===== src/rtl/dmem_arb_pkg.sv =====
// Shared types and constants for the data-SRAM arbiter (optional debug aging: SRAM_ARB_AGE_EN).
package dmem_arb_pkg;

    localparam int unsigned WORD_AW = 14;
    localparam int unsigned DW      = 32;
    localparam int unsigned BEW     = 4;

    typedef enum logic [1:0] {
        S_CORE = 2'd0,
        S_DBG  = 2'd1,
        S_YLD  = 2'd2
    } state_e;

    typedef enum logic [1:0] {
        OWN_NONE = 2'd0,
        OWN_CORE = 2'd1,
        OWN_DBG  = 2'd2
    } owner_e;

    // One SRAM beat minus the address (address width follows the AW parameter).
    typedef struct packed {
        logic [BEW-1:0] we;
        logic [DW-1:0]  wd;
        logic [BEW-1:0] re;
    } beat_t;

endpackage


===== src/rtl/dmem_arb_age.sv =====
// Saturating debug-wait counter; raises aged_o once debug has waited AGE_MAX ungranted cycles.
module dmem_arb_age #(
    parameter int unsigned AGE_MAX = 16
) (
    input  logic clk,
    input  logic rstn,
    input  logic req_i,
    input  logic gnt_i,
    output logic aged_o
);

    localparam int unsigned CW = (AGE_MAX > 0) ? $clog2(AGE_MAX + 1) : 1;

    logic [CW-1:0] age_q;
    logic [CW-1:0] age_d;

    always_comb begin
        age_d = age_q;
        if (gnt_i) begin
            age_d = '0;
        end else if (req_i && (age_q != CW'(AGE_MAX))) begin
            age_d = age_q + CW'(1);
        end
    end

    always_ff @(posedge clk) begin
        if (!rstn) begin
            age_q <= '0;
        end else begin
            age_q <= age_d;
        end
    end

    assign aged_o = (age_q == CW'(AGE_MAX));

endmodule


===== src/rtl/dmem_arb.sv =====
// Core/debug arbiter for the single-port data SRAM with bounded debug bursts and a forced core yield.
// Define SRAM_ARB_AGE_EN to let a long-waiting debug request pre-empt an active core.
module dmem_arb
    import dmem_arb_pkg::*;
#(
    parameter int unsigned AW        = 16,
    parameter int unsigned BURST_MAX = 8,
    parameter int unsigned AGE_MAX   = 16
) (
    input  logic          clk,
    input  logic          rstn,
    input  logic [AW-1:0] c_a,
    input  logic [3:0]    c_we,
    input  logic [31:0]   c_wd,
    input  logic [3:0]    c_re,
    output logic [31:0]   c_rd,
    output logic          c_stall,
    input  logic          d_req,
    input  logic [AW-1:0] d_a,
    input  logic [3:0]    d_we,
    input  logic [31:0]   d_wd,
    input  logic [3:0]    d_re,
    output logic          d_gnt,
    output logic [31:0]   d_rd,
    output logic          d_rvld,
    output logic [AW-3:0] m_a,
    output logic [3:0]    m_we,
    output logic [31:0]   m_wd,
    output logic [3:0]    m_re,
    input  logic [31:0]   m_rd
);

    localparam int unsigned BW = (BURST_MAX > 1) ? $clog2(BURST_MAX + 1) : 1;

    state_e        state_q, state_d;
    logic [BW-1:0] beat_q, beat_d;
    logic [BW-1:0] beat_inc;
    owner_e        own_q, own_d;
    logic          rd_q, rd_d;

    logic  core_act;
    logic  dbg_win;
    logic  core_win;
    logic  aged;
    beat_t c_beat, d_beat, m_beat;

    assign core_act = |(c_we | c_re);
    assign c_beat   = {c_we, c_wd, c_re};
    assign d_beat   = {d_we, d_wd, d_re};

`ifdef SRAM_ARB_AGE_EN
    dmem_arb_age #(
        .AGE_MAX (AGE_MAX)
    ) u_age (
        .clk    (clk),
        .rstn   (rstn),
        .req_i  (d_req),
        .gnt_i  (d_gnt),
        .aged_o (aged)
    );
`else
    logic unused_age;
    assign aged       = 1'b0;
    assign unused_age = (AGE_MAX != 0);
`endif

    // Address bits [1:0] select a byte lane only via the enables.
    logic unused_lsb;
    assign unused_lsb = ^{c_a[1:0], d_a[1:0]};

    always_ff @(posedge clk) begin
        if (!rstn) begin
            state_q <= S_CORE;
            beat_q  <= '0;
            own_q   <= OWN_NONE;
            rd_q    <= 1'b0;
        end else begin
            state_q <= state_d;
            beat_q  <= beat_d;
            own_q   <= own_d;
            rd_q    <= rd_d;
        end
    end

    // Winner selection, burst accounting and next state.
    always_comb begin
        state_d  = state_q;
        beat_d   = beat_q;
        dbg_win  = 1'b0;
        beat_inc = (state_q == S_DBG) ? (beat_q + BW'(1)) : BW'(1);

        case (state_q)
            S_CORE:  dbg_win = d_req && (!core_act || aged);
            S_DBG:   dbg_win = d_req;
            S_YLD:   dbg_win = 1'b0;
            default: dbg_win = 1'b0;
        endcase
        if (!rstn) begin
            dbg_win = 1'b0;
        end

        if (dbg_win) begin
            if (beat_inc >= BW'(BURST_MAX)) begin
                beat_d  = '0;
                state_d = core_act ? S_YLD : S_CORE;
            end else begin
                beat_d  = beat_inc;
                state_d = S_DBG;
            end
        end else if (state_q == S_DBG) begin
            // Debug dropped its request mid-burst; still hand the core its slot.
            beat_d  = '0;
            state_d = core_act ? S_YLD : S_CORE;
        end else begin
            beat_d  = '0;
            state_d = S_CORE;
        end
    end

    // SRAM mux from the winner; the loser's enables never reach the SRAM.
    always_comb begin
        core_win = rstn && core_act && !dbg_win;
        m_beat   = '0;
        m_a      = '0;
        own_d    = OWN_NONE;
        if (dbg_win) begin
            m_beat = d_beat;
            m_a    = d_a[AW-1:2];
            own_d  = OWN_DBG;
        end else if (core_win) begin
            m_beat = c_beat;
            m_a    = c_a[AW-1:2];
            own_d  = OWN_CORE;
        end
        rd_d = |m_beat.re;
    end

    assign m_we    = m_beat.we;
    assign m_wd    = m_beat.wd;
    assign m_re    = m_beat.re;
    assign d_gnt   = dbg_win;
    assign c_stall = core_act && dbg_win;
    assign c_rd    = m_rd;
    assign d_rd    = m_rd;
    assign d_rvld  = rstn && (own_q == OWN_DBG) && rd_q;

endmodule


===== config.mk =====
export PLATFORM = asap7
export DESIGN_NAME = dmem_arb
export DESIGN_NICKNAME = d
export VERILOG_FILES = /design/src/rtl/dmem_arb_pkg.sv /design/src/rtl/dmem_arb_age.sv /design/src/rtl/dmem_arb.sv
export SDC_FILE = /design/constraint.sdc
export NUM_CORES = 1
export LEC_CHECK = 0
export ABC_AREA = 1
export BUFFER_PORTS_ARGS = -buffer_cell BUFx4_ASAP7_75t_R
export CAP_MARGIN = 40
export CORE_AREA = 2 2 11.5 9.4
export CORNER = BC
export DETAILED_ROUTE_END_ITERATION = 7
export DIE_AREA = 0 0 13.5 11.4
export GPL_TIMING_DRIVEN = 0
export PLACE_DENSITY = 0.91
export SYNTH_ARGS = -nofsm -noshare
export SYNTH_HDL_FRONTEND = slang
export SYNTH_HIERARCHICAL = 1
export SYNTH_MINIMUM_KEEP_SIZE = 0
export SYNTH_SLANG_ARGS = --single-unit

===== constraint.sdc =====
# times in ps, capacitances in fF
create_clock -name clk -period 240 [get_ports clk]
set_clock_uncertainty 5 [all_clocks]
set_input_delay 36 -clock clk [delete_from_list [all_inputs] [get_ports clk]]
set_output_delay 36 -clock clk [all_outputs]
set_load 0.5 [all_outputs]

===== asap7_excerpts/config.mk =====
# Some lines of asap7/config.mk
# A value set with ?= is a default, which the design's own settings replace.
export DONT_USE_CELLS          = *x1p*_ASAP7* *xp*_ASAP7*
export DONT_USE_CELLS          += SDF* ICG*
export PLACE_DENSITY ?= 0.60
export MIN_ROUTING_LAYER       ?= M2
export MIN_CLK_ROUTING_LAYER   ?= M4
export MAX_ROUTING_LAYER       ?= M7

===== asap7_excerpts/tech.lef =====
# Some lines of asap7/lef/asap7_tech_1x_201209.lef
LAYER M1
  TYPE ROUTING ;
  DIRECTION VERTICAL ;
  PITCH 0.036 ;
  WIDTH 0.018 ;
END M1
LAYER M2
  TYPE ROUTING ;
  DIRECTION HORIZONTAL ;
  WIDTH 0.018 ;
  PITCH 0.045 0.036 ;
END M2
LAYER M3
  TYPE ROUTING ;
  DIRECTION VERTICAL ;
  PITCH 0.036 ;
  WIDTH 0.018 ;
END M3
LAYER M4
  TYPE ROUTING ;
  DIRECTION HORIZONTAL ;
  PITCH 0.048 ;
  WIDTH 0.024 ;
END M4
LAYER M5
  TYPE ROUTING ;
  DIRECTION VERTICAL ;
  PITCH 0.048 ;
  WIDTH 0.024 ;
END M5
LAYER M6
  TYPE ROUTING ;
  DIRECTION HORIZONTAL ;
  PITCH 0.064 ;
  WIDTH 0.032 ;
END M6
LAYER M7
  TYPE ROUTING ;
  DIRECTION VERTICAL ;
  PITCH 0.064 ;
  WIDTH 0.032 ;
  TYPE ROUTING ;
  DIRECTION VERTICAL ;
END M7
# Some lines of asap7/lef/asap7sc7p5t_28_R_1x_220121a.lef
SITE asap7sc7p5t
  CLASS CORE ;
  SIZE 0.054 BY 0.270 ;
END asap7sc7p5t

===== asap7_excerpts/setRC.tcl =====
# Some lines of asap7/setRC.tcl
# kohm/um and fF/um, for estimates until the routed wires are extracted.
set_layer_rc -layer M2 -resistance 4.62311E-02 -capacitance 1.84542E-01
set_layer_rc -layer M3 -resistance 3.63251E-02 -capacitance 1.53955E-01
set_layer_rc -layer M4 -resistance 2.03083E-02 -capacitance 1.89434E-01
set_layer_rc -layer M5 -resistance 1.93005E-02 -capacitance 1.71593E-01
set_layer_rc -layer M6 -resistance 1.18619E-02 -capacitance 1.76146E-01
set_layer_rc -layer M7 -resistance 1.25311E-02 -capacitance 1.47030E-01
set_wire_rc -signal -resistance 3.23151E-02 -capacitance 1.73323E-01
set_wire_rc -clock -resistance 5.13971E-02 -capacitance 1.44549E-01

===== asap7_excerpts/cells.lib =====
/* Parts of the Liberty data used for synthesis and timing (excerpt, values as in the source).
   Cells: for some kinds of gate, the type with the most total area after synthesis of the first
   run. Some cells of the worst setup path after layout of the first run are included. Delay tables
   are given for some arcs of that path. The other tables are samples, cut to their first index
   points. Units and nominal conditions, the same in each file, are given once. Other cells,
   attributes and tables are omitted. */
/* asap7/lib/NLDM/asap7sc7p5t_AO_RVT_FF_nldm_211120.lib.gz */
library (asap7sc7p5t_AO_RVT_FF_nldm_211120) {
  delay_model : table_lookup;
  capacitive_load_unit (1,ff);
  leakage_power_unit : "1pW";
  time_unit : "1ps";
  voltage_unit : "1V";
  nom_temperature : 0;
  nom_voltage : 0.77;
  operating_conditions (PVT_0P77V_0C) {
    process : 1;
    temperature : 0;
    voltage : 0.77;
  }
  power_lut_template (power_template_7x7_x1) {
    variable_1 : input_transition_time;
    variable_2 : total_output_net_capacitance;
  }
  cell (AO22x1_ASAP7_75t_R) {
    area : 0.13122;
    leakage_power () {
      value : 71.8776;
    }
    pin (Y) {
      direction : output;
      function : "(A1 * A2) + (B1 * B2)";
      internal_power () {
        related_pin : "B2";
        when : "(!A1 * !A2 * B1)";
        rise_power (power_template_7x7_x1) {
          index_1 ("5, 10");
          index_2 ("0.72, 1.44, 2.88");
          values ( \
            "0.130916, 0.136269, 0.142077", \
            "0.126474, 0.131515, 0.137393" \
          );
        }
      }
    }
    pin (A1) {
      direction : input;
      capacitance : 0.415121;
    }
    pin (A2) {
      direction : input;
      capacitance : 0.451093;
    }
    pin (B1) {
      direction : input;
      capacitance : 0.439486;
    }
    pin (B2) {
      direction : input;
      capacitance : 0.466129;
    }
  }
}
/* asap7/lib/NLDM/asap7sc7p5t_INVBUF_RVT_FF_nldm_220122.lib.gz */
library (asap7sc7p5t_INVBUF_RVT_FF_nldm_211120) {
  lu_table_template (delay_template_7x7_x1) {
    variable_1 : input_net_transition;
    variable_2 : total_output_net_capacitance;
  }
  power_lut_template (power_template_7x7_x1) {
    variable_1 : input_transition_time;
    variable_2 : total_output_net_capacitance;
  }
  cell (BUFx2_ASAP7_75t_R) {
    area : 0.0729;
    leakage_power () {
      value : 86.9786;
    }
    pin (Y) {
      direction : output;
      function : "A";
      internal_power () {
        related_pin : "A";
        rise_power (power_template_7x7_x1) {
          index_1 ("5, 10, 20");
          index_2 ("1.44, 2.88, 5.76");
          values ( \
            "0.225307, 0.235589, 0.246502", \
            "0.218563, 0.227516, 0.237905", \
            "0.212837, 0.219092, 0.224657" \
          );
        }
      }
    }
    pin (A) {
      direction : input;
      capacitance : 0.577042;
    }
  }
  cell (BUFx6f_ASAP7_75t_R) {
    area : 0.1458;
    pin (Y) {
      direction : output;
      function : "A";
      timing () {
        related_pin : "A";
        timing_sense : positive_unate;
        timing_type : combinational;
        cell_fall (delay_template_7x7_x1) {
          index_1 ("5, 10, 20, 40, 80, 160, 320");
          index_2 ("2.88, 5.76, 11.52, 23.04, 46.08, 92.16, 184.32");
          values ( \
            "11.6621, 13.293, 16.0337, 20.8956, 30.1405, 48.369, 84.7359", \
            "13.3651, 14.9841, 17.745, 22.5971, 31.841, 50.0699, 86.4332", \
            "16.4406, 18.0847, 20.795, 25.6444, 34.9128, 53.1437, 89.5148", \
            "20.8547, 22.59, 25.426, 30.38, 39.6808, 57.9089, 94.2168", \
            "27.0463, 28.9333, 31.9833, 37.1106, 46.4456, 64.7215, 101.006", \
            "35.7222, 37.8226, 41.1084, 46.4533, 55.8543, 74.0139, 110.301", \
            "48.2373, 50.5824, 54.2681, 60.1279, 69.7688, 87.9994, 124.265" \
          );
        }
      }
    }
    pin (A) {
      direction : input;
      capacitance : 1.33316;
    }
  }
  cell (INVx5_ASAP7_75t_R) {
    area : 0.10206;
    pin (Y) {
      direction : output;
      function : "!A";
      timing () {
        related_pin : "A";
        timing_sense : negative_unate;
        timing_type : combinational;
        cell_fall (delay_template_7x7_x1) {
          index_1 ("5, 10, 20, 40, 80, 160, 320");
          index_2 ("2.88, 5.76, 11.52, 23.04, 46.08, 92.16, 184.32");
          values ( \
            "4.2963, 5.71274, 8.4638, 13.9009, 24.7266, 46.3062, 89.5788", \
            "5.29277, 7.09776, 9.98421, 15.3838, 26.2442, 47.8153, 91.0923", \
            "6.59726, 9.01964, 12.7441, 18.609, 29.4191, 51.0346, 94.1429", \
            "8.20061, 11.4463, 16.4159, 24.1455, 35.9509, 57.5018, 100.536", \
            "10.0308, 14.3484, 21.0467, 31.2758, 46.7958, 70.3923, 113.808", \
            "11.8806, 17.6703, 26.6137, 40.3296, 61.1463, 92.1672, 139.782", \
            "12.97, 20.6171, 32.727, 51.0755, 79, 120.344, 182.372" \
          );
        }
      }
    }
    pin (A) {
      direction : input;
      capacitance : 3.22842;
    }
  }
}
/* asap7/lib/NLDM/asap7sc7p5t_OA_RVT_FF_nldm_211120.lib.gz */
library (asap7sc7p5t_OA_RVT_FF_nldm_211120) {
  lu_table_template (delay_template_7x7_x1) {
    variable_1 : input_net_transition;
    variable_2 : total_output_net_capacitance;
  }
  cell (OAI21x1_ASAP7_75t_R) {
    area : 0.11664;
    leakage_power () {
      value : 91.5746;
    }
    pin (Y) {
      direction : output;
      function : "(!A1 * !A2) + (!B)";
      timing () {
        related_pin : "A2";
        timing_sense : negative_unate;
        timing_type : combinational;
        cell_rise (delay_template_7x7_x1) {
          index_1 ("5, 10, 20, 40, 80, 160, 320");
          index_2 ("0.72, 1.44, 2.88, 5.76, 11.52, 23.04, 46.08");
          values ( \
            "7.62249, 9.5004, 13.1941, 20.5259, 35.1274, 64.3086, 122.646", \
            "8.79694, 10.7015, 14.4116, 21.754, 36.3768, 65.5727, 123.861", \
            "10.6223, 12.7978, 16.8088, 24.1873, 38.8103, 68.0325, 126.366", \
            "13.2696, 15.9262, 20.5735, 28.794, 43.4584, 72.717, 131.206", \
            "17.2274, 20.5181, 26.2519, 36.0986, 52.9224, 82.4706, 140.835", \
            "23.354, 27.4966, 34.5892, 46.7621, 66.4664, 100.974, 160.968", \
            "32.9131, 38.2257, 47.4283, 62.7154, 87.3468, 128.026, 197.173" \
          );
        }
      }
    }
    pin (A1) {
      direction : input;
      capacitance : 1.23921;
    }
    pin (A2) {
      direction : input;
      capacitance : 1.07892;
    }
    pin (B) {
      direction : input;
      capacitance : 1.37889;
    }
  }
}
/* asap7/lib/NLDM/asap7sc7p5t_SIMPLE_RVT_FF_nldm_211120.lib.gz */
library (asap7sc7p5t_SIMPLE_RVT_FF_nldm_250407) {
  cell (NOR2x1_ASAP7_75t_R) {
    area : 0.08748;
    cell_leakage_power : 45.8729;
    leakage_power () {
      value : 45.8729;
    }
    pin (Y) {
      direction : output;
      function : "(!A * !B)";
    }
    pin (A) {
      direction : input;
      capacitance : 1.08944;
    }
    pin (B) {
      direction : input;
      capacitance : 1.10419;
    }
  }
}
/* asap7/lib/NLDM/asap7sc7p5t_SEQ_RVT_FF_nldm_220123.lib */
library (asap7sc7p5t_SEQ_RVT_FF_nldm_220123) {
  cell (DFFHQNx1_ASAP7_75t_R) {
    area : 0.2916;
    leakage_power () {
      value : 150.698;
    }
    pin (QN) {
      direction : output;
      function : "IQN";
    }
    pin (CLK) {
      direction : input;
      capacitance : 0.52201;
    }
    pin (D) {
      direction : input;
      capacitance : 0.62135;
    }
    ff (IQN,IQNN) {
      clocked_on : "CLK";
      next_state : "!D";
    }
  }
}

### Word level (Yosys, flattened, before mapping)

Cells that the tools add are included.

| storage, ports and cells | value |
|---|---|
| flip-flop bits (word level) | 9 |
| latch bits | 0 |
| memory bits (writable) | 0 |
| memory bits (read-only) | 0 |
| bits of input ports | 147 |
| output and inout bits | 121 |
| logic and storage cells | 38 |
| memories | 0 |

| cells by class | value |
|---|---|
| add/subtract/negate cells | 1 |
| multipliers | 0 |
| div/mod/pow operators | 0 |
| magnitude comparators | 1 |
| equality and inequality tests | 2 |
| shifts and indexed selects | 0 |
| muxes and demuxes | 13 |
| bitwise gates (word level) | 3 |
| reduce and logical (&&, ||, !) cells | 13 |

Operator list:

| kind | number |
|---|---|
| $mux 40 | 2 |
| $mux 14 | 2 |
| $mux 2 | 5 |
| $reduce_or 4->1 | 2 |
| $logic_and 1x1->1 | 6 |
| $add 4x1->4 const B | 1 |
| $ge 4x4->1 const B | 1 |
| $mux 4 | 1 |
| $or 4x4->4 | 1 |
| $reduce_or 3->1 | 1 |
| $eq 2x1->1 const B | 1 |
| $eq 2x2->1 const B | 1 |
| $logic_not 1->1 | 2 |
| $logic_not 2->1 | 1 |
| $mux 1 | 2 |
| $not 1->1 | 2 |
| $pmux 1 s2 | 1 |
| $reduce_or 2->1 | 1 |

### Longest topological paths before layout

Gate-level depths: netlist of the first run.

| logic depth | value |
|---|---|
| depth after elaboration | 11 |
| mapped depth | 8 |
| gate-level depth less buffers | 8 |

### Worst setup path after synthesis of the first run

Ideal clock, no wire load.

| timing path | value |
|---|---|
| path type | reg2out |
| start | reg state_q[1] |
| end | out m_we[0] |
| arrival time | 157.0 ps |
| data required time | 199.0 ps |
| path slack | 42.0 ps |
| cell stages (with the launch flop) | 8 |
| path buffers | 2 |
| cell sequence | DFFHQNx1 AND3x1 BUFx3 INVx3 OAI21x1 INVx4 BUFx2 AO22x2 |

| on the way | value |
|---|---|
| cells in the longest elaborated chain, start to end | 7 |
| elaborated cells between the ends (all ways) | 8 |
| classes of those cells | eq/ne (1); mux (4); reduce/logical (3) |

RTL lines:

| item | line | source |
|---|---|---|
| start, declared | dmem_arb.sv:35 | `state_e state_q, state_d;` |
| start signal, assigned | dmem_arb.sv:78 | `state_q <= state_d;` |
| $eq 2x1->1 or $logic_not 2->1 (tied branches) | dmem_arb.sv:92 | `case (state_q)` |
| $pmux 1 s2 (*) | dmem_arb.sv:92 |  |
| $mux 1 (*) | dmem_arb.sv:98 | `if (!rstn) begin` |
| $logic_not 1->1 | dmem_arb.sv:122 | `core_win = rstn && core_act && !dbg_win;` |
| $logic_and 1x1->1 | dmem_arb.sv:122 |  |
| $mux 40 | dmem_arb.sv:130 | `end else if (core_win) begin` |
| $mux 40 (*) | dmem_arb.sv:126 | `if (dbg_win) begin` |
| end, declared | dmem_arb.sv:27 | `output logic [3:0] m_we,` |

Mark *: on every way between the ends. The rest lies on a longest branch, timed or not.

### Worst setup path in the final report of the first run

| timing path | value |
|---|---|
| start | reg state_q[1] |
| end | out m_wd[5] |

| on the way | value |
|---|---|
| cells in the longest elaborated chain, start to end | 7 |
| elaborated cells between the ends (all ways) | 8 |
| classes of those cells | eq/ne (1); mux (4); reduce/logical (3) |

RTL lines:

| item | line | source |
|---|---|---|
| $eq 2x1->1 or $logic_not 2->1 (tied branches) | dmem_arb.sv:92 |  |
| $pmux 1 s2 (*) | dmem_arb.sv:92 |  |
| $mux 1 (*) | dmem_arb.sv:98 |  |
| $logic_not 1->1 | dmem_arb.sv:122 |  |
| $logic_and 1x1->1 | dmem_arb.sv:122 |  |
| $mux 40 | dmem_arb.sv:130 |  |
| $mux 40 (*) | dmem_arb.sv:126 |  |
| end, declared | dmem_arb.sv:28 | `output logic [31:0] m_wd,` |

Marked as above.

### Cells and area after synthesis of the first run, for the excerpt's cell types

Cells by type:

| library cell | number | total area (µm²) |
|---|---|---|
| AO22x1 | 49 | 6.430 |
| BUFx2 | 72 | 5.249 |
| DFFHQNx1 | 9 | 2.624 |
| NOR2x1 | 10 | 0.875 |
| OAI21x1 | 7 | 0.816 |
| BUFx6f | 1 | 0.146 |
| other types (17) | 39 | 3.703 |
| all cells | 187 | 19.843 |

### Cell delays on the worst setup path of the routed design of the first run

Extracted parasitics: loads include the wires, and delays are computed at the effective capacitance, not at the whole load.

| start of the path | value |
|---|---|
| path type | reg2out |
| clock arrival at the launching flip-flop | 28.2 ps |

Arcs:

| library cell | timing arc | transitions | input wire delay (ps) | input slew (ps) | load (fF) | cell delay (ps) | output arrival (ps) |
|---|---|---|---|---|---|---|---|
| DFFHQNx1 | CLK->QN | rise->rise | 0.0 | 13.3 | 1.53 | 39.8 | 68.0 |
| AND3x1 | B->Y | rise->rise | 0.1 | 17.9 | 1.34 | 21.4 | 89.6 |
| BUFx6f | A->Y | rise->rise | 0.0 | 12.8 | 4.34 | 14.1 | 103.7 |
| INVx5 | A->Y | rise->fall | 0.7 | 8.5 | 4.29 | 5.6 | 110.0 |
| OAI21x1 | A2->Y | fall->rise | 0.3 | 7.2 | 5.13 | 19.3 | 129.6 |
| INVx4 | A->Y | rise->fall | 0.5 | 38.4 | 7.59 | 13.7 | 143.8 |
| BUFx6f | A->Y | fall->fall | 1.3 | 19.9 | 5.48 | 17.6 | 162.7 |
| AO22x1 | B1->Y | fall->fall | 1.0 | 9.2 | 0.75 | 19.2 | 182.8 |
| BUFx4 | A->Y | fall->fall | 0.1 | 8.2 | 1.09 | 18.3 | 201.2 |

| at the end point | value |
|---|---|
| arrival time | 201.3 ps |
| data required time | 199.0 ps |
| path slack | -2.3 ps |

==> summary.md, run 1 <==
| Metric | Value |
|---|---|
| M3 routed WL | `448 um` |
| Clock transition at path regs | `14 ps` |
| Ys flop type | `DFFHQNx1` |
| Hold slack | `between 30 and 40 ps` |
| M4 WL | `between 300 and 400 um` |
| I/O pin total | `~270` |
| Worst rel slew slack | `about 86%` |
| Die Width | `approximately 14 um` |
| Routed wire per std cell | `about 2.6 um` |
| DRC | `0` |
| Die area | `between 150 and 200 um^2` |
| Final Core Density | `between 70 and 80%` |
| Port bufs | `231` |
| Syn nets | `334` |
| Post-DRT Antenna Nets | `0` |
| Synth area leader | `AO22x1` |
| Initial Util | `between 30% and 40%` |
| Top post-synthesis cells by area | `AO22x1 (32%), BUFx2 (26%), DFFHQNx1 (13%)` |
| Multi-input gate area | `11.28 um^2` |
| Share of layout cells above drive strength 1 | `approximately 81%` |
| Area post-placement | `44.94 um^2` |
| Chip height | `about 11 um` |
| Clock buffer depth | `2` |
| Post-synthesis cell area | `19.84 um^2` |
| CP Max Fanout | `10` |
| Initial DRT Pass Iterations | `2` |
| Post-synth top area share | `roughly a third` |
| GRT Overall Usage | `about a tenth` |
| Post-synth top cells | `BUFx2 (72), AO22x1 (49), NOR2x1 (10), DFFHQNx1 (9), INVx1 (8)` |
| Status | `complete, but fails checks` |
| Remaining Overflow, GRT | `0` |
| Initial DRC Count | `24` |
| Fill cell count | `approximately 320` |
| Worst slew pin tran | `approximately 44 ps` |
| Ys async rst share | `0%` |
| Cts hold-fix bufs | `0` |
| Clock latency on the worst-skew pair | `~28 ps` |
| Largest net degree at the start of global routing | `11` |
| Setup WS post-layout | `-2.295 ps` |
| Row count | `26` |
| Register area share after synthesis | `a little over an eighth` |
| Pwr/cell area | `between 6000 and 7000 nW/um^2` |
| Total CTS buffers | `3` |
| Min-Delay Path Class | `in -> reg` |
| Total wire length | `roughly 1300 um` |
| Final worst path period share | `101.0%` |
| Max Slew Vio Count | `0` |
| Hold Vio Cnt, Final | `0` |
| H-tree Lvls | `1` |
| Placer Congestion | `0.5895` |
| CTS tree | `done` |
| Most numerous cell in the Yosys netlist | `BUFx2` |
| Setup crit start kind | `flip-flop` |
| Max cap viols | `0` |
| Synth cell types | `23` |
| Yosys reg bits | `9` |
| Vias in the first global route | `about 3000` |
| Root buf cell | `BUFx2` |
| Area of the core | `approximately 66 um^2` |
| Post-DP HPWL | `1180 um` |
| IR drop worst, VDD | `just under 0.002 V` |
| Via density | `about 5.9` |
| Wire length of the first global-routing pass | `approximately 1800 um` |
| Final instance area | `around 48 um^2` |
| Reg area | `2.624 um^2` |
| Setup violators final | `19` |
| Clock sinks | `9` |
| Failing checks | `negative setup slack` |
| Number of vias in the routed layout | `roughly 2900` |
| Min cycle time layout | `roughly 240 ps` |
| M2 Wirelength | `~320 um` |
| Lkg Pwr | `around 31 nW` |
| Critical Path Sink Type | `output pin` |
| CP Class | `reg -> out` |
| Fmax | `between 4000 and 5000 MHz` |
| Cells after synthesis | `approximately 190` |
| RSZ-0062 raised after global routing | `true` |
| # diodes | `0` |
| Area Overhead vs Synth | `140.7%` |
| Crit path DAT | `between 200 and 250 ps` |
| Syn. warnings | `32` |
| Synth Area per Inst | `around 0.11 um^2` |
| Final nets | `580` |
| WP data required | `between 150 and 200 ps` |
==> stage by stage <==
stage                     cells  setup TNS [ps]  worst slack (ps)  total power, mW
after floorplan             187               0             41.99           0.1102
after global placement      470          -182.3            -6.234           0.2508
after detailed placement    470          -186.5            -6.537           0.2527
after CTS                   482          -11.40            -1.370           0.3053
after global routing        484          -250.7            -8.194           0.3206
final                       484          -18.76            -2.295           0.3095
==> power by group <==
part / internal [mW] / total [mW] / leakage (nW) / switching (mW)
clock: 0.0220 / 0.0423 / 0.174 / 0.0203
sequential: 0.0573 / 0.0578 / 1.43 / 0.000507
combinational: 0.159 / 0.209 / 29.7 / 0.0508
total: 0.238 / 0.310 / 31.3 / 0.0716
==> final cells by class <==
class	count	share of cell area (%)
Inverter	12	1.404
Tie cell	1	0.09158
Timing Repair inverter	1	0.1221
Sequential cell	9	5.495
Timing Repair Buffer	240	53.08
Tap cell	52	3.175
Multi-Input combinational cell	90	23.63
Clock buffer	4	0.6105
Buffer	75	12.39
==> registers in the layout, indices dropped and copies added, names as in the netlist <==
| register | cells |
|---|---|
| own_q | 2 |
| state_q | 2 |
| rd_q | 1 |
| beat_q | 4 |
==> placed cells by master (no fill, tap or decap) <==
cell / n
AO21x1: 1
INVx1: 8
BUFx3: 7
NAND3x1: 4
INVx3: 1
AOI21x1: 3
AO22x1: 31
INVx4: 1
XOR2x2: 2
OA21x2: 2
AND2x2: 2
TIELOx1: 1
NOR3x1: 1
NAND2x2: 1
AND3x1: 4
BUFx6f: 24
BUFx4f: 11
DFFHQNx1: 9
NAND2x1: 3
NOR2x2: 1
INVx2: 2
BUFx2: 72
BUFx4: 205
AO22x2: 19
OAI21x1: 7
NOR2x1: 9
INVx5: 1
==> what timing repair did <==
action,in CTS,in global routing
gates cloned,4,0
resized for setup,57,27
pin swaps,23,0
setup endpoints to repair,50,49
setup buffers,4,2
==> logic make-up (layout without fill, tap and decap cells) <==
family,after synthesis,after routing,share of synthesized area (%)
DFF,9,9,13.23
AOI/OAI and AO/OA,63,63,40.48
xor gates and xnor gates,2,2,1.616
other,1,1,0.2204
and+or+nand+nor,25,25,13.15
buffers and inverters,87,332,31.30
==> critical path, cell delays in order (launching register included) <==
cell and delay (ps):
DFFHQNx1 40, AND3x1 21, BUFx6f 14, INVx5 6, OAI21x1 19, INVx4 14, BUFx6f 18, AO22x1 19
BUFx4 18
==> routing by layer <==
layer	vias to the layer above	global-route usage (%)	share of wire (%)
M4	148	12.36	25
M6	0	0	0
M5	2	8.032	15
M7	-	0	0
M3	345	15.63	35
M2	1280	13.14	25
M1	1083	-	-
==> worst paths after layout <==
check	slack, ps	from	end	depth (start not counted)
worst max-delay path	-2	state_q[1]	m_wd[5]	8
worst min-delay path	33	c_re[0]	rd_q	5
worst max register to register	78	state_q[0]	rd_q	7
worst min register to register	46	beat_q[0]	beat_q[0]	2
Power figures use the tool's default switching activity.
==> inputs of run 2 (changes only) <==
--- a/config.mk
+++ b/config.mk
@@ -14,6 +14,7 @@
 export DIE_AREA = 0 0 13.5 11.4
 export GPL_TIMING_DRIVEN = 0
 export PLACE_DENSITY = 0.91
+export REMOVE_ABC_BUFFERS = 1
 export SYNTH_ARGS = -nofsm -noshare
 export SYNTH_HDL_FRONTEND = slang
 export SYNTH_HIERARCHICAL = 1
==> run 2 against run 1 <==
Against the previous run: the flow now finishes without violations; final area is 27% lower; register-to-register slack got worse by 7 ps; via count is 19% lower; sequential power hardly changed; maximum frequency up 3.0%; worst hold slack improved by 2.4 ps; die area stayed put; core utilization decreased by 20 points; global-route usage is 0.91 points lower; flip-flop and latch count is the same; critical endpoint is now m_wd[17]; largest cell class unchanged.
==> summary.md, run 2 (synthesis gave the netlist of run 1 again) <==
| Metric | Value |
|---|---|
| Chip height | `11.40 um (unchanged)` |
| Largest net degree at the start of global routing | `35 (+24)` |
| Crit path buf inv count | `4 (-1)` |
| Worst setup path endpoint | `m_wd[17]` |
| Hold slack | `35.87 ps (+2.449 ps)` |
| Critical Path Source | `state_q[1]` |
| Number of vias in the routed layout | `2323 (-19%)` |
| Setup WS post-layout | `4.871 ps (+7.166 ps)` |
| Hold Vio Cnt, Final | `0 (unchanged)` |
| CTS tree | `done` |
| Total wire length | `1182 um (-7.5%)` |
| I/O pin total | `268 (unchanged)` |
| Most flops, register | `beat_q` |
| M3 routed WL | `291 um (-35%)` |
| Final nets | `445 (-23%)` |
| Initial DRC Count | `30 (+25%)` |
| Area of the core | `65.96 um^2 (unchanged)` |
| Fill cell count | `332 (+4.1%)` |
| Cts hold-fix bufs | `0 (unchanged)` |
| IR drop worst, VDD | `0.002475 V (+25%)` |
| Port bufs | `167 (-28%)` |
| Multi-input gate area | `11.30 um^2 (+0.13%)` |
| Max cap viols | `0 (unchanged)` |
| Most frequent cells in the layout | `BUFx4 (167), AO22x1 (48), NOR2x1 (9), DFFHQNx1 (9), BUFx3 (9)` |
| Placer Congestion | `0.6028 (+2.3%)` |
| Setup crit start kind | `flip-flop` |
| Reg2reg setup slack | `70 ps (-7 ps)` |
| M4 WL | `348 um (+8.1%)` |
| Crit-path leading delay family | `buffers and inverters` |
| Die Width | `13.50 um (unchanged)` |
| Final Core Density | `52.87% (-20 points)` |
| Reg2reg start | `state_q[0]` |
| Share of layout cells above drive strength 1 | `67.34% (-14 points)` |
| Clock sinks | `9 (unchanged)` |
| Clock latency on the worst-skew pair | `28 ps (about the same)` |
| Post-DRT Antenna Nets | `0 (unchanged)` |
| Min cycle time layout | `235.1 ps (-7.166 ps)` |
| Crit-path cells | `AND3x4 -> INVx4 -> OAI21x1 -> BUFx6f -> INVx5 -> AO22x1 -> BUFx4` |
| Commonest non-fill, non-tap cell in the layout | `BUFx4` |
| CP Class | `reg -> out` |
| RSZ-0062 raised after global routing | `false` |
| Vias in the first global route | `2296 (-22%)` |
| Reg area | `2.624 um^2 (unchanged)` |
| Fmax | `4253 MHz (+3.0%)` |
| WP data required | `199 ps (about the same)` |
| Max FFs per register | `4 (unchanged)` |
| CP Max Fanout | `26 (+16)` |
| # diodes | `0 (unchanged)` |
| Largest registers | `beat_q x4, own_q x2, state_q x2` |
| Critical Path Sink Type | `output pin` |
| Worst rel slew slack | `84.28% (-1.9 points)` |
| DRC | `0 (unchanged)` |
| WP depth | `7 (-1)` |
| Remaining Overflow, GRT | `0 (unchanged)` |
| Lkg Pwr | `21.52 nW (-31%)` |
| Clock transition at path regs | `13 ps (about the same)` |
| Wire length of the first global-routing pass | `1568 um (-14%)` |
| Pwr/cell area | `6674 nW/um^2 (+3.0%)` |
| Worst Reg-to-Reg Cells | `8 (+1)` |
| Via density | `6.656 (+13%)` |
| Total CTS buffers | `3 (unchanged)` |
| Area Overhead vs Synth | `75.76%` |
| Max Slew Vio Count | `0 (unchanged)` |
| Worst slew pin tran | `50.30 ps (+6.105 ps)` |
| DP Worst Slack | `-26.39 ps (-19.86 ps)` |
| Routed wire per std cell | `3.387 um (+28%)` |
| Min-Delay Path Class | `in -> reg` |
| Crit path max-delay cell type | `DFFHQNx1` |
| Row count | `26 (unchanged)` |
| Initial DRT Pass Iterations | `2 (unchanged)` |
| H-tree Lvls | `1 (unchanged)` |
| Post-DP HPWL | `1026 um (-13%)` |
| Root buf cell | `BUFx2` |
| GRT Overall Usage | `8.779% (-0.91 points)` |
| Worst stage delay on the critical path | `42 ps (+3 ps)` |
| Placed Cells | `332 (-29%)` |
| Status | `completed` |
| Final worst path period share | `97.97% (-3.0 points)` |
| M2 Wirelength | `294 um (-7.0%)` |
| Setup violators final | `0 (-19)` |
| Clock buffer depth | `2 (unchanged)` |
| Pwr Total | `0.2328 mW (-25%)` |
| Crit path DAT | `194 ps (-7 ps)` |
| Final non-filler cell total | `349 (-28%)` |
| Die area | `153.9 um^2 (unchanged)` |
| Worst r2r dst | `rd_q` |
| Initial Util | `30.08% (unchanged)` |
-- run 2: cell types whose count changed in the layout (fill, tap and decap cells not counted), sizes merged --
cell  before  now
INV       13   14
NOR2      10   11
BUF      319  182
-- run 2: final cells by class --
| cell class | instances | area share (%) |
|---|---|---|
| Clock buffer | 4 | 0.8361 |
| Inverter | 12 | 1.923 |
| Multi-Input combinational cell | 91 | 32.40 |
| Sequential cell | 9 | 7.525 |
| Tap cell | 52 | 4.348 |
| Tie cell | 1 | 0.1254 |
| Timing Repair Buffer | 178 | 52.30 |
| Timing Repair inverter | 2 | 0.5435 |
-- run 2: worst min-delay path by stage --
stage                   start        end  slack (ps)  cells after the start
floorplan           beat_q[0]  beat_q[0]          44                      2
global placement    beat_q[0]  beat_q[0]          45                      2
detailed placement  beat_q[0]  beat_q[0]          46                      2
CTS                   c_re[0]       rd_q          35                      5
global route          c_re[0]       rd_q          36                      5
finish                c_re[0]       rd_q          36                      5
-- run 2: metal layers --
metal  vias up  part of all wire, %  global-route usage (%)
M1         814                    -                       -
M2         993                   25                   11.88
M3         289                   25                   9.323
M4         160                   29                   14.32
M5          61                   14                   6.327
M6           6                  7.1                   6.890
M7           -                    0                       0
-- run 2: stage by stage --
step	area (um^2)	setup TNS (ps)
after floorplan	14.27	0
after global placement	32.83	-2934
after detailed placement	33.10	-1159
after CTS	34.31	0
after global routing	34.88	0
final	34.88	0
-- run 2: worst reg2reg max path, delay by kind of cell, from the launching register on --
kind / cells / stage delay, ps
DFF: 1 / 40
and+or+nand+nor: 2 / 22
buffers and inverters: 3 / 44
AOI/OAI and AO/OA: 3 / 51
-- run 2: timing repair --
| item | CTS | global route |
|---|---|---|
| endpoints found under the setup margin | 52 | 50 |
| setup buffers | 5 | 5 |
| pin swaps | 2 | 3 |
| gates resized for setup | 7 | 6 |
| cloned | 3 | 0 |
-- run 2: power breakdown --
group,switching [mW],internal [mW],total [mW],leakage (nW)
Clock,0.0191,0.0220,0.0411,0.174
Sequential,0.000492,0.0574,0.0579,1.43
Combinational,0.0349,0.0988,0.134,19.9
Total,0.0545,0.178,0.233,21.5
==> inputs of run 3 (changes only) <==
--- a/config.mk
+++ b/config.mk
@@ -12,7 +12,7 @@
 export CORNER = BC
 export DETAILED_ROUTE_END_ITERATION = 7
 export DIE_AREA = 0 0 13.5 11.4
-export GPL_TIMING_DRIVEN = 0
+export GPL_TIMING_DRIVEN = 1
 export PLACE_DENSITY = 0.91
 export REMOVE_ABC_BUFFERS = 1
 export SYNTH_ARGS = -nofsm -noshare
==> run 3 against run 2 <==
Against the previous run: global-route usage decreased by 0.36 points; first-iteration DRC count increased by 43%; total power shrank 1.9%; die area is the same; register-to-register slack gained 2 ps; final cell count down 1.7%; largest cell class unchanged.
==> summary.md, run 3 (synthesis gave the netlist of run 1 again) <==
| Metric | Value |
|---|---|
| Status | `completed` |
| Clock sinks | `9 (unchanged)` |
| Remaining Overflow, GRT | `0 (unchanged)` |
| Die area | `153.9 um^2 (unchanged)` |
| Die Width | `13.50 um (unchanged)` |
| Worst slew pin tran | `62.79 ps (+12.49 ps)` |
| Area Overhead vs Synth | `71.05%` |
| Post-DP HPWL | `1028 um (+0.24%)` |
| DP Worst Slack | `12.03 ps (+38.43 ps)` |
| Worst stage delay on the critical path | `39 ps (-3 ps)` |
| CP Max Fanout | `54 (+110%)` |
| Max FFs per register | `4 (unchanged)` |
| Min cycle time layout | `237.3 ps (+2.213 ps)` |
| Min-delay src | `c_re[0]` |
| Crit path DAT | `196 ps (+2 ps)` |
| WHS Path Cells | `5 (unchanged)` |
| Setup violators final | `0 (unchanged)` |
| Placed Cells | `338 (+1.8%)` |
| Hold Vio Cnt, Final | `0 (unchanged)` |
| Largest net degree at the start of global routing | `55 (+57%)` |
| Initial Util | `30.08% (unchanged)` |
| Area of the core | `65.96 um^2 (unchanged)` |
| # diodes | `0 (unchanged)` |
| CP Class | `reg -> out` |
| Crit-path leading delay family | `buffers and inverters` |
| Clock buffer depth | `2 (unchanged)` |
| RSZ-0062 raised after global routing | `false` |
| Final worst path period share | `98.89% (+0.92 points)` |
| Placer Congestion | `0.6002 (-0.43%)` |
| Root buf cell | `BUFx2` |
| Most flops, register | `beat_q` |
| Largest registers | `beat_q x4, own_q x2, state_q x2` |
| Worst r2r dst | `beat_q[2]` |
| Final nets | `439 (-1.3%)` |
| Total CTS buffers | `3 (unchanged)` |
| Chip height | `11.40 um (unchanged)` |
| Most frequent cells in the layout | `BUFx4 (167), AO22x1 (49), NOR2x1 (10)` |
| Share of layout cells above drive strength 1 | `65.64% (-1.7 points)` |
| Final non-filler cell total | `343 (-1.7%)` |
| Initial DRC Count | `43 (+43%)` |
| WP data required | `199 ps (about the same)` |
| Initial DRT Pass Iterations | `3 (+1)` |
| IR drop worst, VDD | `0.001881 V (-24%)` |
| Commonest non-fill, non-tap cell in the layout | `BUFx4` |
| Setup WS post-layout | `2.658 ps (-2.213 ps)` |
| Worst Reg-to-Reg Cells | `7 (-1)` |
| Crit-path cells | `AND3x1 -> INVx3 -> NOR2x1 -> BUFx6f -> AO22x1 -> BUFx4` |
| WHS Endpoint | `rd_q` |
| Clock transition at path regs | `12 ps (about the same)` |
| CTS tree | `done` |
| Setup crit start kind | `flip-flop` |
| Clock latency on the worst-skew pair | `28 ps (about the same)` |
| I/O pin total | `268 (unchanged)` |
| Crit path max-delay cell type | `DFFHQNx1` |
| M2 Wirelength | `258 um (-12%)` |
| M3 routed WL | `270 um (-7.2%)` |
| H-tree Lvls | `1 (unchanged)` |
| Min-Delay Path Class | `in -> reg` |
| Fill cell count | `336 (+1.2%)` |
| Crit path buf inv count | `3 (-1)` |
| Reg2reg setup slack | `72 ps (+2 ps)` |
| Row count | `26 (unchanged)` |
| Critical Path Sink Type | `output pin` |
| DRC | `0 (unchanged)` |
| Via density | `6.656 (about the same)` |
| GRT Overall Usage | `8.421% (-0.36 points)` |
| Port bufs | `167 (unchanged)` |
| Lkg Pwr | `20.64 nW (-4.1%)` |
| Reg2reg start | `state_q[1]` |
| Max cap viols | `0 (unchanged)` |
| Max Slew Vio Count | `0 (unchanged)` |
| Post-DRT Antenna Nets | `0 (unchanged)` |
| Number of vias in the routed layout | `2283 (-1.7%)` |
| Worst rel slew slack | `80.38% (-3.9 points)` |
| Total wire length | `1127 um (-4.7%)` |
| Setup tns final | `0 ps (unchanged)` |
| WP depth | `6 (-1)` |
| Fmax | `4213 MHz (-0.93%)` |
| M4 WL | `347 um (-0.29%)` |
| Vias in the first global route | `2395 (+4.3%)` |
| Routed wire per std cell | `3.286 um (-3.0%)` |
| Wire length of the first global-routing pass | `1519 um (-3.1%)` |
| Pwr/cell area | `6730 nW/um^2 (+0.84%)` |
## run 3: timing repair
item / 4_1_cts / 5_1_grt
hold buffers: 0 / 0
resized for setup: 0 / 0
endpoints found under the setup margin: 0 / 44
setup buffers: 0 / 1
## run 3: worst reg2reg max path, delay by kind of cell (launching register included)
kind / cells / stage delay (ps)
AO/OA/AOI/OAI: 1 / 22
buffers and inverters: 3 / 41
flip-flops: 1 / 39
AND/OR/NAND/NOR: 3 / 54
## run 3: report_power, final
part / leakage, nW / internal (mW) / total, mW / switching, mW
clock network: 0.174 / 0.0220 / 0.0411 / 0.0191
registers: 1.43 / 0.0574 / 0.0579 / 0.000481
logic: 19.0 / 0.0971 / 0.129 / 0.0323
total: 20.6 / 0.177 / 0.228 / 0.0519
## run 3: worst max-delay path by stage
| stage | from | slack (ps) | endpoint |
|---|---|---|---|
| detailed placement | c_re[2] | 12 | m_wd[23] |
| CTS | state_q[0] | 2 | m_wd[23] |
| finish | state_q[1] | 3 | m_wd[23] |
| floorplan | state_q[1] | 2 | beat_q[1] |
| global placement | c_re[2] | 12 | m_wd[23] |
| global route | state_q[1] | 1 | m_wd[23] |
## run 3: cell type report
type	instances	area, um^2	share of cell area [%]
Timing Repair Buffer	175	17.86	52.62
Multi-Input combinational cell	90	10.96	32.30
Sequential cell	9	2.624	7.732
Tap cell	52	1.516	4.467
Inverter	12	0.6415	1.890
Clock buffer	4	0.2916	0.8591
Tie cell	1	0.04374	0.1289
## run 3: stage by stage
step	power (mW)	cell area (um^2)	hold slack [ps]	utilization, %
6_report	0.2284	33.94	35.38	51.46
3_5_place_dp	0.1901	33.56	45.75	50.88
2_1_floorplan	0.08586	14.27	43.63	-
3_3_place_gp	0.1890	33.56	45.12	50.88
4_1_cts	0.2302	33.85	36.01	51.33
5_1_grt	0.2359	33.94	36.64	51.46
## run 3: routing by layer
layer  track usage, %  up-vias
M1                  -      801
M2              10.39      969
M3              8.958      286
M4              14.42      161
M5              6.327       60
M6              6.890        6
M7                  0        -
